## src/rtl/quadrature_decoder.sv

```systemverilog
// Quadrature decoder: synchronizes an asynchronous A/B pair, decodes Gray-code
// transitions into cw/ccw step pulses and keeps a wrapping signed position count.
module quadrature_decoder #(
  parameter int unsigned SYNC_STAGES = 2,
  parameter int unsigned COUNT_WIDTH = 16
) (
  input  logic                   clk,
  input  logic                   rst_n,
  input  logic                   A,
  input  logic                   B,
  input  logic                   clear,
  output logic                   step_cw,
  output logic                   step_ccw,
  output logic                   dir,
  output logic [COUNT_WIDTH-1:0] position,
  output logic                   error
);

  localparam int unsigned QW = 2;

  logic [SYNC_STAGES-1:0] r_a_sync;
  logic [SYNC_STAGES-1:0] r_b_sync;
  logic [QW-1:0]          r_prev;
  logic [QW-1:0]          w_cur;
  logic                   w_is_cw;
  logic                   w_is_ccw;
  logic                   w_is_err;

  logic                   r_step_cw;
  logic                   r_step_ccw;
  logic                   r_dir;
  logic [COUNT_WIDTH-1:0] r_position;
  logic                   r_error;

  assign w_cur = {r_a_sync[SYNC_STAGES-1], r_b_sync[SYNC_STAGES-1]};

  // Synchronizer chains and previous-quadrant register; reset quadrant is 00.
  always_ff @(posedge clk or negedge rst_n) begin
    if (!rst_n) begin
      r_a_sync <= '0;
      r_b_sync <= '0;
      r_prev   <= '0;
    end else begin
      r_a_sync <= {r_a_sync[SYNC_STAGES-2:0], A};
      r_b_sync <= {r_b_sync[SYNC_STAGES-2:0], B};
      r_prev   <= w_cur;
    end
  end

  // Transition classifier over {prev, cur}; cw order is 00 -> 10 -> 11 -> 01.
  always_comb begin
    w_is_cw  = 1'b0;
    w_is_ccw = 1'b0;
    w_is_err = 1'b0;
    case ({r_prev, w_cur})
      4'b00_10, 4'b10_11, 4'b11_01, 4'b01_00: w_is_cw  = 1'b1;
      4'b00_01, 4'b01_11, 4'b11_10, 4'b10_00: w_is_ccw = 1'b1;
      4'b00_11, 4'b11_00, 4'b10_01, 4'b01_10: w_is_err = 1'b1;
      default: ;
    endcase
  end

  // Registered outputs; clear wins over count and error updates but not pulses/dir.
  always_ff @(posedge clk or negedge rst_n) begin
    if (!rst_n) begin
      r_step_cw  <= 1'b0;
      r_step_ccw <= 1'b0;
      r_dir      <= 1'b0;
      r_position <= '0;
      r_error    <= 1'b0;
    end else begin
      r_step_cw  <= w_is_cw;
      r_step_ccw <= w_is_ccw;
      if (w_is_cw) begin
        r_dir <= 1'b1;
      end else if (w_is_ccw) begin
        r_dir <= 1'b0;
      end
      if (clear) begin
        r_position <= '0;
        r_error    <= 1'b0;
      end else begin
        if (w_is_cw) begin
          r_position <= r_position + COUNT_WIDTH'(1);
        end else if (w_is_ccw) begin
          r_position <= r_position - COUNT_WIDTH'(1);
        end
        if (w_is_err) begin
          r_error <= 1'b1;
        end
      end
    end
  end

  assign step_cw  = r_step_cw;
  assign step_ccw = r_step_ccw;
  assign dir      = r_dir;
  assign position = r_position;
  assign error    = r_error;

endmodule

```

## config.mk

```make
export PLATFORM = asap7
export DESIGN_NAME = quadrature_decoder
export DESIGN_NICKNAME = d
export VERILOG_FILES = /design/src/rtl/quadrature_decoder.sv
export SDC_FILE = /design/constraint.sdc
export NUM_CORES = 1
export LEC_CHECK = 0
export BUFFER_PORTS_ARGS = -buffer_cell BUFx2_ASAP7_75t_R
export CORE_UTILIZATION = 25
export CORNER = BC
export DETAILED_ROUTE_END_ITERATION = 6
export GPL_TIMING_DRIVEN = 0
export PLACE_DENSITY = 0.53
export SYNTH_ARGS = -nofsm -noshare
export SYNTH_HDL_FRONTEND = slang
export SYNTH_SLANG_ARGS = --single-unit
```

## constraint.sdc

```tcl
# times in ps, capacitances in fF
create_clock -name clk -period 433 [get_ports clk]
set_input_delay 108.25 -clock clk [delete_from_list [all_inputs] [get_ports clk]]
set_output_delay 108.25 -clock clk [all_outputs]
set_load 2 [all_outputs]
```

## After elaboration in Yosys (flattened, before gate mapping)

Cells that the tools add are included.

| word-level totals | value |
|---|---|
| input port bits | 5 |
| bits in latches | 0 |
| bits in writable memories | 0 |
| logic and storage cells | 38 |
| memories kept | 0 |
| bits in registers | 26 |
| output and inout port bits | 20 |
| ROM bits | 0 |

| operators by class | value |
|---|---|
| bitwise operators | 0 |
| add/sub/neg operators | 2 |
| muxes and demuxes | 10 |
| $lt $le $gt $ge | 0 |
| multipliers | 0 |
| divide/modulo/power cells | 0 |
| equal/unequal tests | 12 |
| shift-type cells | 0 |
| reduce and logical (&&, ||, !) cells | 6 |

Operators with widths:

| kind | count |
|---|---|
| 2-to-1 mux 16 bit | 3 |
| equality test 4 bit, second input constant | 6 |
| adder 16 x 1 -> 16 bit, second input constant | 1 |
| subtractor 16 x 1 -> 16 bit, second input constant | 1 |
| equality test 4 x 3 -> 1 bit, second input constant | 3 |
| OR reduction 4 bit | 3 |
| equality test 4 x 2 -> 1 bit, second input constant | 2 |
| 2-to-1 mux 1 bit | 7 |
| equality test 4 x 1 -> 1 bit, second input constant | 1 |
| nonzero test 2 bit | 2 |
| nonzero test 3 bit | 1 |

## Longest topological paths before layout

Gate-level depths: netlist of the first run.

| depth | value |
|---|---|
| word-level depth | 6 |
| depth in mapped cells | 11 |
| depth with buffers taken out | 10 |

## Least setup slack after synthesis of the first run

No wires, ideal clock.

| timing | value |
|---|---|
| path type | reg-to-reg |
| from | reg r_a_sync[1] |
| to | reg r_position[14], in the netlist position[14] |
| path slack | 137.4 ps |
| clock period less this slack | 295.6 ps |
| library setup time | 14.6 ps |
| cell stages (with the launch flop) | 12 |
| buffers on the path | 1 |
| arrival time | 281.0 ps |
| data required time | 418.4 ps |
| cells stage by stage | DFFASRHQNx1 > XOR2x2 > NAND2x2 > INVx4 > BUFx12f > FAx1 > INVx1 > AND5x1 > AND5x1 > OA21x2 > XNOR2x2 > AND2x2 |

| on the way | value |
|---|---|
| longest elaborated chain between the ends | 5 |
| elaborated cells on any way between the ends | 15 |
| classes of those cells | eq/ne (8); mux (4); reduce/logical (3) |

Ends and longest elaborated chain:

| item | RTL line | text |
|---|---|---|
| start: declaration | 21 | `logic [SYNC_STAGES-1:0] r_a_sync;` |
| start signal: assignment | 44 | `r_a_sync <= {r_a_sync[SYNC_STAGES-2:0], A};` |
| equality test 4 x 2 -> 1 bit, or another cell as far along | 55 | `case ({r_prev, w_cur})` |
| OR reduction 4 bit (*) | 55 |  |
| 2-to-1 mux 1 bit (*) | 55 |  |
| net w_is_cw | 25 | `logic w_is_cw;` |
| 2-to-1 mux 16 bit | 83 | `if (w_is_cw) begin` |
| 2-to-1 mux 16 bit | 79 | `if (clear) begin` |
| end signal: assignment | 84 | `r_position <= r_position + COUNT_WIDTH'(1);` |
| end signal: assignment | 86 | `r_position <= r_position - COUNT_WIDTH'(1);` |
| end: declaration | 32 | `logic [COUNT_WIDTH-1:0] r_position;` |

Mark *: on every way through the listed nets, which the timed path passes. The rest lies on a longest branch.
A chain may end at the register's enable or synchronous reset.

## Final worst setup path of the first run

Ends and elaborated chain as after synthesis.

==> metrics.md, run 1 <==
| Metric | Value |
|---|---|
| Number of diodes | 0 |
| Number of hold violations in the final report | 0 |
| Layout cell share with drive strength beyond 1 | 35.4% |
| M4 capacity usage during global routing | 1.52% |
| CTS clk-pin slew, worst paths | 37 ps |
| Clock network fraction of design power | 7.7% |
| Crit. End Element | register |
| Cell types with the largest area share after synthesis | DFFASRHQNx1_ASAP7_75t_R 35%, XNOR2x2_ASAP7_75t_R 7.3%, INVx1_ASAP7_75t_R 4.5% |
| Simple-gate share of the synthesized area | 25.9% |
| Number of distinct library cells after synthesis | 36 |
| Dominant combinational cell family by area after synthesis | simple AND/OR/NAND/NOR gates |
| Power Dens Cells | 15700 nW/µm² |
| Cells after Synth | 210 |
| Beginning of the worst register-to-register path | r_a_sync[1]$_DFF_PN0_ |
| Routed wire length | 618 µm |
| Die Y | 12.7 µm |
| Total power of the final layout | 531 µW |
| Max Fclk | 3080 MHz |
| Worst Reg2Reg Path Length in Cells | 11 |
| DR WL M4 | 43 µm |
| M2 routed wirelength after detailed routing | 264 µm |
| Internal | 297 µW |
| Fin crit share | 74.9% |
| Portion of total power attributed to combinational logic | 68.7% |
| DRT antenna net count | 0 |
| Number of setup violations in the final report | 0 |
| RSZ-0062 raised after global routing | no |
| Synth cell count leaders | 29 x INVx1_ASAP7_75t_R, 26 x DFFASRHQNx1_ASAP7_75t_R, 13 x AND2x2_ASAP7_75t_R, 13 x XNOR2x2_ASAP7_75t_R, 11 x OR4x1_ASAP7_75t_R |
| Proportion of power drawn by flip-flops and latches | 23.6% |
| Die footprint | 160 µm² |
| Area Overhead vs Synth | 19.1% |
| Detail Route M3 WL | 306 µm |
| Worst-case setup margin in the final layout | 109 ps |
| DR iter-0 viols | 25 |
| Post-Place Worst Slack | 116 ps |
| Number of pins with negative max-slew slack in the final report | 0 |
| Maximum fanout along the worst path | 11 |
| Mean instance size in the synthesized netlist | 0.135 µm² |
| Via count of the first global-routing pass | 1969 |
| Time the worst path needs with I/O delays and setup | 324 ps |
| Path category of the worst min-delay check | register to register |
| Average via count per standard cell | 6.08 |
| Crit path launch type | register |
| Root Buffer Master | BUFx2_ASAP7_75t_R |
| M3 global-route usage | 9.91% |
| Initial core utilization | 25.5% |
| CTS H-Tree Depth | 1 |
| Critical path endpoint | position[14]$_DFFE_PN0P_ |
| Post-DP HPWL | 462 µm |
| Source-to-sink clock delay at the later pin of the worst-skew pair | 40 ps |
| Clock Tree Buf Depth | 2 |
| CP arrival | 352 ps |
| Weighted congestion at the end of routability-driven global placement | 0.562 |
| Placed cell areas | 33.5 µm² |
| Summed instance area of the synthesized netlist | 28.4 µm² |
| Primary flip-flop cell chosen by synthesis mapping | DFFASRHQNx1_ASAP7_75t_R |
| Max-capacitance violation count | 0 |
| Worst R2R End | position[14]$_DFFE_PN0P_ |
| Number of sinks handled by clock tree synthesis | 26 |
| Input/output buffers | 24 |
| Yosys warns | 1 |
| GRT Residual Overflow | 0 |
| Placement row count | 39 |
| IO Count | 25 |
| Switching pwr | 234 µW |
| Most frequent cell after synthesis | INVx1_ASAP7_75t_R |
| Async SR Flop Fraction | 100% |
| XOR/XNOR share of the synthesized area | 10.9% |
| Transition time at the pin with the least slew margin | 91.5 ps |
| Die extent in x | 12.7 µm |
| Fraction of synthesized cell area taken by the top area cell type | 34.7% |
| Share of total power consumed by net switching | 44.0% |
| Number of DRC violations after detailed routing | 0 |
| Layout Skew | 4.69 ps |
| Adder-cell share of the synthesized area | 0.719% |
| Number of CTS-inserted buffers | 3 |
| Sequential area share after synthesis | 34.7% |
| Iteration count of the initial detailed-routing pass | 4 |
| Status | finished clean |
| Final TNS setup | 0 ps |
| Leakage power total | 0.0176 µW |
| Setup slack, reg-to-reg | 109 ps |
| Worst Setup Path Type | register to register |
| Max rail drop VDD | 3.62 mV |
| Cell taking the most area after synthesis | DFFASRHQNx1_ASAP7_75t_R |
| M2 usage in global routing | 10.9% |
| Required time of the critical path | 460 ps |
| CTS tree | done |
| Total global routing track utilization | 4.70% |
| Hold_buf cts | 0 |
| Floorplan Core Area | 111 µm² |
| Pin count of the biggest net entering global routing | 27 |
| Post CTS Setup Buffer Count | 0 |
| Normalized max-slew margin | 71.4% |
| Number of nets at the end of the flow | 270 |
| Via total after detailed routing | 2072 |
| Layer with the highest usage | M2 |
| Finished Cell Area | 33.8 µm² |
| Wire length of the first global-routing pass | 995 µm |
| Post-cts repair resize count | 0 |
| Synthesized-area fraction occupied by ao, oa, aoi and oai cells | 17.8% |
| Register bit total from synthesis | 26 |
| Average detailed-routed wire length per instance | 1.81 µm |
| Launching element of the worst setup path | r_a_sync[1]$_DFF_PN0_ |
==> worst max-delay path, cell delays in order, from the launching register on <==
cell and delay, ps:
DFFASRHQNx1_ASAP7_75t_R 58, XOR2x2_ASAP7_75t_R 42, NAND2x2_ASAP7_75t_R 16, INVx4_ASAP7_75t_R 11, BUFx12f_ASAP7_75t_R 15, FAx1_ASAP7_75t_R 19, INVx1_ASAP7_75t_R 26, AND5x1_ASAP7_75t_R 38
AND5x1_ASAP7_75t_R 31, OA21x2_ASAP7_75t_R 17, XNOR2x2_ASAP7_75t_R 20, AND2x2_ASAP7_75t_R 14
==> logic make-up (layout without fill, tap and decap cells) <==
kind of cell	Yosys count	after routing
AO/OA/AOI/OAI	43	43
AND/OR/NAND/NOR	74	74
buffers and inverters	46	74
flip-flops	26	26
XOR/XNOR	19	19
other	1	26
adder cells (fa/ha/maj)	1	1
==> layer usage <==
metal,share of wire (%),vias up
M1,-,811
M7,0,-
M3,50,108
M5,0.65,0
M2,43,1141
M6,0,0
M4,7.0,12
==> placed cells by master, fill, tap and decap left out, types with 4 or more instances in the layout <==
master,n
AND2x2_ASAP7_75t_R,13
BUFx2_ASAP7_75t_R,37
AOI21x1_ASAP7_75t_R,6
AND3x1_ASAP7_75t_R,8
AND4x1_ASAP7_75t_R,10
INVx1_ASAP7_75t_R,29
BUFx3_ASAP7_75t_R,5
OR5x1_ASAP7_75t_R,4
TIEHIx1_ASAP7_75t_R,26
XNOR2x2_ASAP7_75t_R,13
OA211x2_ASAP7_75t_R,4
OA21x2_ASAP7_75t_R,6
AND5x1_ASAP7_75t_R,6
AO21x1_ASAP7_75t_R,10
DFFASRHQNx1_ASAP7_75t_R,26
OR4x1_ASAP7_75t_R,11
OR3x1_ASAP7_75t_R,10
OAI21x1_ASAP7_75t_R,8
==> through the flow <==
| step | std cells | hold WS (ps) | utilization, % |
|---|---|---|---|
| floorplan | 235 | 30.8 | - |
| global placement | 337 | 31.3 | 30.0 |
| detailed placement | 337 | 31.3 | 30.0 |
| CTS | 341 | 32.3 | 30.3 |
| global route | 341 | 33.4 | 30.3 |
| finish | 341 | 32.0 | 30.3 |
==> state kept, by name, summed over array words and instances (netlist names) <==
| name | count |
|---|---|
| position | 16 |
| r_a_sync | 2 |
| r_b_sync | 2 |
| r_prev | 2 |
| dir | 1 |
| error | 1 |
| step_ccw | 1 |
| step_cw | 1 |
==> final cells by class <==
cell class,count,area [µm²]
fill,552,77.7
multi-input combinational,137,15.7
sequential,26,9.86
tap,78,2.27
timing repair buffer,24,1.75
buffer,16,1.43
inverter,30,1.36
tie,26,1.14
clock buffer,3,0.219
clock inverter,1,0.0729
==> worst min path at each step <==
stage	startpoint	to	slack, ps	depth (start not counted)
after global placement	r_b_sync[0]$_DFF_PN0_	r_b_sync[1]$_DFF_PN0_	31	1
after detailed placement	r_a_sync[0]$_DFF_PN0_	r_a_sync[1]$_DFF_PN0_	31	1
final	r_a_sync[0]$_DFF_PN0_	r_a_sync[1]$_DFF_PN0_	32	1
after CTS	r_a_sync[0]$_DFF_PN0_	r_a_sync[1]$_DFF_PN0_	32	1
after global routing	r_b_sync[0]$_DFF_PN0_	r_b_sync[1]$_DFF_PN0_	33	1
after floorplan	r_a_sync[0]$_DFF_PN0_	r_a_sync[1]$_DFF_PN0_	31	1
==> power groups by stage <==
stage / clock (µW) / combinational, µW / sequential, µW
after floorplan: 0 / 312 / 124
after global routing: 44.9 / 381 / 127
final: 41.1 / 365 / 125
after detailed placement: 0 / 364 / 128
after global placement: 0 / 364 / 127
after CTS: 42.9 / 366 / 125
(Power assumes the default switching activity.)
==> run 2, diff against run 1 <==
- ABC_AREA: not set -> 1
- clock period: 433 -> 310 ps (I/O delays scaled with it)
==> run 2 against run 1 <==
  * Global-route usage down 0.14 points
  * Synthesized area up 11%
  * Final cell count up 9.4%
  * Sequential share of layout area down 2.6 points
  * Power up 64%
  * Non-clock buffer count down 11
  * Hold slack worse by 0.79 ps
  * Critical endpoint is now position[10]$_DFFE_PN0P_
  * Largest cell class unchanged
  * Largest power group unchanged
  * Highest routed layer unchanged
==> metrics.md, run 2 <==
| Metric | Value |
|---|---|
| Flip-flop count of the largest register, all copies and words added | 16 (unchanged) |
| Worst Setup Path Type | register to register |
| Iteration count of the initial detailed-routing pass | 4 (unchanged) |
| CP arrival | 312 ps (-40 ps) |
| DRT antenna net count | 0 (unchanged) |
| Number of setup violations in the final report | 0 (unchanged) |
| Worst hold path depth | 1 (unchanged) |
| Commonest non-fill, non-tap cell in the layout | INVx1_ASAP7_75t_R |
| DR iter-0 viols | 40 (+60%) |
| Maximum fanout along the worst path | 11 (unchanged) |
| IO Count | 25 (unchanged) |
| Detail Route M3 WL | 303 µm (-0.98%) |
| Path category of the worst min-delay check | register to register |
| Total global routing track utilization | 4.55% (-0.14 points) |
| Max Fclk | 3540 MHz (+15%) |
| Normalized max-slew margin | 70.2% (-1.2 points) |
| Number of diodes | 0 (unchanged) |
| Transition time at the pin with the least slew margin | 95.3 ps (+3.85 ps) |
| Crit path launch type | register |
| Number of DRC violations after detailed routing | 0 (unchanged) |
| GRT Residual Overflow | 0 (unchanged) |
| Cell types with the largest area share after synthesis | DFFASRHQNx1_ASAP7_75t_R 31%, OAI21x1_ASAP7_75t_R 10%, XOR2x2_ASAP7_75t_R 9.7% |
| Post-cts repair resize count | 0 (unchanged) |
| Layout Skew | 2.66 ps (-2.02 ps) |
| Initial core utilization | 25.4% (-0.066 points) |
| Average detailed-routed wire length per instance | 1.66 µm (-8.6%) |
| Required time of the critical path | 339 ps (-121 ps) |
| Sequential area share after synthesis | 31.4% (-3.4 points) |
| Time the worst path needs with I/O delays and setup | 282 ps (-42.3 ps) |
| Multi-input gate area in the final layout | 19.2 µm² (+22%) |
| Crit. End Element | register |
| Register bit total from synthesis | 26 (unchanged) |
| Weighted congestion at the end of routability-driven global placement | 0.531 (-5.6%) |
| Max-capacitance violation count | 0 (unchanged) |
| Wire length of the first global-routing pass | 1010 µm (+1.9%) |
| Fraction of synthesized cell area taken by the top area cell type | 31.4% (-3.4 points) |
| Fin crit share | 91.0% (+16 points) |
| Die extent in x | 13.2 µm (+4.4%) |
| Power Dens Cells | 23500 nW/µm² (+50%) |
| Clock Tree Buf Depth | 2 (unchanged) |
| Leakage power total | 0.0188 µW (+6.7%) |
| Number of pins with negative max-slew slack in the final report | 0 (unchanged) |
| Primary flip-flop cell chosen by synthesis mapping | DFFASRHQNx1_ASAP7_75t_R |
| M2 routed wirelength after detailed routing | 269 µm (+1.9%) |
| CTS clk-pin slew, worst paths | 22 ps (-15 ps) |
| Pin count of the biggest net entering global routing | 27 (unchanged) |
| Average via count per standard cell | 5.57 (-8.4%) |
| Post CTS Setup Buffer Count | 0 (unchanged) |
| Status | finished clean |
| Area Overhead vs Synth | 17.9% |
| Via count of the first global-routing pass | 2051 (+4.2%) |
| Number of sinks handled by clock tree synthesis | 26 (unchanged) |
| Die Y | 13.2 µm (+4.4%) |
| Worst Reg2Reg Path Length in Cells | 11 (unchanged) |
| Post-DP HPWL | 498 µm (+7.9%) |
| Cell taking the most area after synthesis | DFFASRHQNx1_ASAP7_75t_R |
| Most frequent cell after synthesis | INVx1_ASAP7_75t_R |
| Max rail drop VDD | 5.00 mV (+38%) |
| CTS H-Tree Depth | 1 (unchanged) |
| Fill cells | 615 (+11%) |
| Hold_buf cts | 0 (unchanged) |
| CTS tree | done |
| Number of hold violations in the final report | 0 (unchanged) |
| Source-to-sink clock delay at the later pin of the worst-skew pair | 42 ps (+2 ps) |
| Mean instance size in the synthesized netlist | 0.132 µm² (-2.3%) |
| RSZ-0062 raised after global routing | no |
| Placement row count | 41 (+5.1%) |
| Area taken by flip-flops and latches | 9.86 µm² (unchanged) |
| DR WL M4 | 29 µm (-33%) |
| Total power of the final layout | 872 µW (+64%) |
| Final TNS setup | 0 ps (unchanged) |
| Number of nets at the end of the flow | 298 (+10%) |
| Via total after detailed routing | 2077 (+0.24%) |
| Summed instance area of the synthesized netlist | 31.4 µm² (+11%) |
| Layout cell share with drive strength beyond 1 | 27.5% (-7.9 points) |
| Number of CTS-inserted buffers | 3 (unchanged) |
| Die footprint | 175 µm² (+9.0%) |
| Synth cell count leaders | 42 x INVx1_ASAP7_75t_R, 28 x OAI21x1_ASAP7_75t_R, 26 x DFFASRHQNx1_ASAP7_75t_R |
| Number of distinct library cells after synthesis | 28 (-22%) |
| Input/output buffers | 24 (unchanged) |
| Floorplan Core Area | 124 µm² (+11%) |
| Cells after Synth | 238 (+13%) |
| Most frequent cells in the layout | 42 x INVx1_ASAP7_75t_R, 28 x OAI21x1_ASAP7_75t_R, 26 x DFFASRHQNx1_ASAP7_75t_R, 26 x TIEHIx1_ASAP7_75t_R, 24 x BUFx2_ASAP7_75t_R |
| Yosys warns | 1 (unchanged) |
| Async SR Flop Fraction | 100% (unchanged) |
| Root Buffer Master | BUFx4_ASAP7_75t_R |
| Routed wire length | 618 µm (unchanged) |
## run 2: critical path, cell delays in order, from the launching register on
cell,delay (ps)
DFFASRHQNx1_ASAP7_75t_R,57
XOR2x2_ASAP7_75t_R,37
NOR2x1_ASAP7_75t_R,24
BUFx3_ASAP7_75t_R,28
FAx1_ASAP7_75t_R,28
OAI21x1_ASAP7_75t_R,20
NOR2x1_ASAP7_75t_R,14
INVx1_ASAP7_75t_R,9
OAI21x1_ASAP7_75t_R,10
AOI21x1_ASAP7_75t_R,11
AND2x2_ASAP7_75t_R,19
OAI21x1_ASAP7_75t_R,8
## run 2: worst paths after layout
check / from / endpoint / slack, ps
max: r_b_sync[1]$_DFF_PN0_ / position[10]$_DFFE_PN0P_ / 28
min: r_b_sync[0]$_DFF_PN0_ / r_b_sync[1]$_DFF_PN0_ / 31
max reg2reg: r_b_sync[1]$_DFF_PN0_ / position[10]$_DFFE_PN0P_ / 28
min reg2reg: r_b_sync[0]$_DFF_PN0_ / r_b_sync[1]$_DFF_PN0_ / 31
max in group asynchronous: rst_n / position[5]$_DFFE_PN0P_ / 242
min in group asynchronous: rst_n / position[15]$_DFFE_PN0P_ / 44
## run 2: cell type report
type,count,area share (%)
flip-flops and latches,26,26.6
clock inverters,1,0.197
clock buffers,3,0.827
repair buffers,24,4.72
tie cells,26,3.07
well taps,82,6.46
inverters,42,4.96
multi-input cells,164,51.8
plain buffers,5,1.34
## run 2: cells by family after synthesis
| group | share of synthesized area, % |
|---|---|
| buf+inv | 7.42 |
| simple gates | 23.2 |
| flops | 31.4 |
| compound gates | 24.8 |
| xor+xnor | 12.3 |
| fa+ha+maj | 0.650 |
| other cells | 0.139 |
## run 2: through the flow
step	util (%)	setup slack, ps	cells	hold WS (ps)	area, µm²
floorplan	-	51.5	263	30.8	32.5
global placement	29.6	31.9	369	30.9	36.7
detailed placement	29.6	28.7	369	31.1	36.7
CTS	29.9	25.5	373	30.6	37.0
global route	29.9	16.7	373	29.8	37.0
finish	29.9	27.8	373	31.2	37.0
## run 2: metal layers
metal / up-vias / global-route usage, % / part of all wire, %
M7: - / 0 / 0
M5: 0 / 1.50 / 2.4
M2: 1161 / 10.7 / 44
M6: 0 / 0 / 0
M4: 18 / 0.881 / 4.7
M1: 832 / - / -
M3: 66 / 9.12 / 49
## run 2: where the power goes
group / switching, µW / leakage, µW / total [µW] / internal, µW
clock: 42.3 / 0.000277 / 67.6 / 25.3
sequential: 33.3 / 0.00287 / 174 / 141
combinational: 380 / 0.0156 / 630 / 249
==> run 3, diff against run 2 <==
- CORE_UTILIZATION: 25 -> 60
- CTS_BUF_LIST: not set -> BUFx4_ASAP7_75t_R BUFx8_ASAP7_75t_R BUFx16f_ASAP7_75t_R
- PLACE_DENSITY: 0.53 -> 0.93
==> run 3 against run 2 <==
  * Worst setup slack worse by 0.10 ps
  * Sequential power hardly changed
  * Core utilization is 42 points higher
  * Combinational power hardly changed
  * Non-clock buffer count stayed put
  * Flip-flop and latch count stayed put
  * Hold slack better by 0.24 ps
  * Clock power is 2% lower
  * Clock skew is 0.23 ps lower
  * Sequential share of layout area is 0.64 points higher
  * Critical endpoint unchanged
  * Largest cell class unchanged
  * Highest routed layer unchanged
==> metrics.md, run 3 (synthesis results as in run 2) <==
| Metric | Value |
|---|---|
| Non-filler instance count after layout | 343 (-8.0%) |
| Placed insts | 339 (-8.1%) |
| Commonest non-fill, non-tap cell in the layout | INVx1_ASAP7_75t_R |
| Proportion of power drawn by flip-flops and latches | 20.1% (about the same) |
| Post CTS Setup Buffer Count | 0 (unchanged) |
| Most repeated library cell on the critical path | OAI21x1_ASAP7_75t_R |
| Worst-case setup margin in the final layout | 27.7 ps (-0.100 ps) |
| CTS tree | done |
| Final TNS setup | 0 ps (unchanged) |
| RSZ-0062 raised after global routing | no |
| Initial core utilization | 62.3% (+37 points) |
| Max Fclk | 3540 MHz (about the same) |
| Portion of total power attributed to combinational logic | 72.4% (+0.2 points) |
| Fill cells | 254 (-59%) |
| Weighted congestion at the end of routability-driven global placement | 0.550 (+3.7%) |
| Hold_buf cts | 0 (unchanged) |
| Required time of the critical path | 339 ps (about the same) |
| Worst Reg2Reg Path Length in Cells | 11 (unchanged) |
| Number of CTS-inserted buffers | 3 (unchanged) |
| Wire length of the first global-routing pass | 929 µm (-8.4%) |
| Worst Setup Path Type | register to register |
| Worst R2R End | position[10]$_DFFE_PN0P_ |
| Status | finished clean |
| DR iter-0 viols | 35 (-13%) |
| Layout cell share with drive strength beyond 1 | 27.5% (unchanged) |
| Largest incremental delay on the critical path | 58 ps (about the same) |
| Share of total power consumed by net switching | 52.4% (+0.073 points) |
| Via count of the first global-routing pass | 2048 (-0.15%) |
| Total power of the final layout | 873 µW (+0.15%) |
| Clock Tree Buf Depth | 2 (unchanged) |
| CTS clk-pin slew, worst paths | 21 ps (about the same) |
| Total global routing track utilization | 8.38% (+3.8 points) |
| Layout Skew | 2.43 ps (-0.230 ps) |
| Time the worst path needs with I/O delays and setup | 282 ps (+0.100 ps) |
| Source-to-sink clock delay at the later pin of the worst-skew pair | 41 ps (about the same) |
| M2 routed wirelength after detailed routing | 186 µm (-31%) |
| Worst hold path depth | 1 (unchanged) |
| Terminating pin of the worst hold path | r_a_sync[1]$_DFF_PN0_ |
| GRT Residual Overflow | 0 (unchanged) |
| Setup slack, reg-to-reg | 28 ps (about the same) |
| Number of pins with negative max-slew slack in the final report | 0 (unchanged) |
| CTS H-Tree Depth | 1 (unchanged) |
| Detail Route M3 WL | 291 µm (-4.0%) |
| Leakage power total | 0.0188 µW (unchanged) |
| Post-DP HPWL | 442 µm (-11%) |
| Die footprint | 85.3 µm² (-51%) |
| Placement row count | 26 (-37%) |
| Pin count of the biggest net entering global routing | 27 (unchanged) |
| Number of diodes | 0 (unchanged) |
| Average detailed-routed wire length per instance | 1.58 µm (-4.5%) |
| Post-Route Utilization | 71.7% (+42 points) |
| Number of DRC violations after detailed routing | 0 (unchanged) |
| Beginning of the worst register-to-register path | r_b_sync[1]$_DFF_PN0_ |
| Power Dens Cells | 24100 nW/µm² (+2.6%) |
| Iteration count of the initial detailed-routing pass | 2 (-2) |
| Max rail drop VDD | 4.59 mV (-8.1%) |
| Crit path max-delay family | flip-flops |
| CP arrival | 311 ps (about the same) |
| Master of the slowest instance on the critical path | DFFASRHQNx1_ASAP7_75t_R |
| Internal | 416 µW (about the same) |
| Post-Place Worst Slack | 32.2 ps (+3.54 ps) |
| DRT antenna net count | 0 (unchanged) |
| Floorplan Core Area | 50.4 µm² (-59%) |
| Routed wire length | 543 µm (-12%) |
| Transition time at the pin with the least slew margin | 87.7 ps (-7.66 ps) |
| DR WL M4 | 52 µm (+79%) |
| Flip-flop count of the largest register, all copies and words added | 16 (unchanged) |
| Maximum fanout along the worst path | 11 (unchanged) |
| Die extent in x | 9.24 µm (-30%) |
| Post-cts repair resize count | 0 (unchanged) |
| Die Y | 9.24 µm (-30%) |
| Fin crit share | 91.1% (about the same) |
| Clock network fraction of design power | 7.6% (-0.2 points) |
| Path category of the worst min-delay check | register to register |
| Input/output buffers | 24 (unchanged) |
| Crit path launch type | register |
| Crit. End Element | register |
| Normalized max-slew margin | 72.6% (+2.4 points) |
| Root Buffer Master | BUFx4_ASAP7_75t_R |
| Area Overhead vs Synth | 15.1% |
| Most frequent cells in the layout | 42 x INVx1_ASAP7_75t_R, 28 x OAI21x1_ASAP7_75t_R, 26 x DFFASRHQNx1_ASAP7_75t_R, 26 x TIEHIx1_ASAP7_75t_R, 24 x BUFx2_ASAP7_75t_R |
| Number of buffers and inverters on the critical path | 2 (unchanged) |
| Number of setup violations in the final report | 0 (unchanged) |
| IO Count | 25 (unchanged) |
| Average via count per standard cell | 6.36 (+14%) |
| Worst hold start | r_a_sync[0]$_DFF_PN0_ |
| Number of sinks handled by clock tree synthesis | 26 (unchanged) |
| Cell-by-cell trace of the critical path | XOR2x2, NOR2x1, BUFx3, FAx1, OAI21x1, NOR2x1, INVx1, OAI21x1, AOI21x1, AND2x2, OAI21x1 |
| Via total after detailed routing | 2180 (+5.0%) |
| Number of nets at the end of the flow | 298 (unchanged) |
| Max-capacitance violation count | 0 (unchanged) |
| Number of hold violations in the final report | 0 (unchanged) |
| Switching pwr | 457 µW (+0.29%) |
run 3: layer usage:
metal	part of all wire, %	track usage, %
M3	54	17.9
M6	0	0
M4	9.6	1.95
M2	34	18.2
M7	0	0
M5	2.4	2.43
run 3: power groups by stage:
stage                     clock, µW  combinational [µW]  sequential, µW
after floorplan                   0                 555             173
after detailed placement          0                 630             178
after global routing           70.0                 658             178
after CTS                      66.9                 631             175
after global placement            0                 620             177
final                          66.0                 632             175
run 3: layout make-up:
type	instances	area (µm²)	area share, %
buffer	5	0.496	1.37
multi-input combinational	164	19.2	53.1
clock inverter	1	0.0729	0.202
tie	26	1.14	3.15
timing repair buffer	24	1.75	4.84
inverter	42	1.84	5.08
tap	52	1.52	4.19
clock buffer	3	0.306	0.847
sequential	26	9.86	27.3
run 3: stage by stage:
| stage | hold slack (ps) | area, µm² |
|---|---|---|
| after floorplan | 30.8 | 32.5 |
| after global placement | 31.1 | 35.8 |
| after detailed placement | 31.5 | 35.8 |
| after CTS | 31.6 | 36.2 |
| after global routing | 31.1 | 36.2 |
| final | 31.4 | 36.2 |
run 3: worst max-delay path by stage:
stage	end	slack, ps	start	cells after the start
finish	position[10]$_DFFE_PN0P_	28	r_b_sync[1]$_DFF_PN0_	11
global route	position[10]$_DFFE_PN0P_	17	r_b_sync[1]$_DFF_PN0_	11
CTS	position[10]$_DFFE_PN0P_	29	r_b_sync[1]$_DFF_PN0_	11
detailed placement	position[10]$_DFFE_PN0P_	32	r_b_sync[1]$_DFF_PN0_	11
global placement	position[10]$_DFFE_PN0P_	38	r_b_sync[1]$_DFF_PN0_	11
floorplan	position[10]$_DFFE_PN0P_	51	r_b_sync[1]$_DFF_PN0_	11
run 3: worst reg2reg max path: stages, from the launching register on:
cell                     delay, ps
DFFASRHQNx1_ASAP7_75t_R         58
XOR2x2_ASAP7_75t_R              38
NOR2x1_ASAP7_75t_R              25
BUFx3_ASAP7_75t_R               30
FAx1_ASAP7_75t_R                28
OAI21x1_ASAP7_75t_R             20
NOR2x1_ASAP7_75t_R              15
INVx1_ASAP7_75t_R                9
OAI21x1_ASAP7_75t_R             10
AOI21x1_ASAP7_75t_R             11
AND2x2_ASAP7_75t_R              19
OAI21x1_ASAP7_75t_R              9
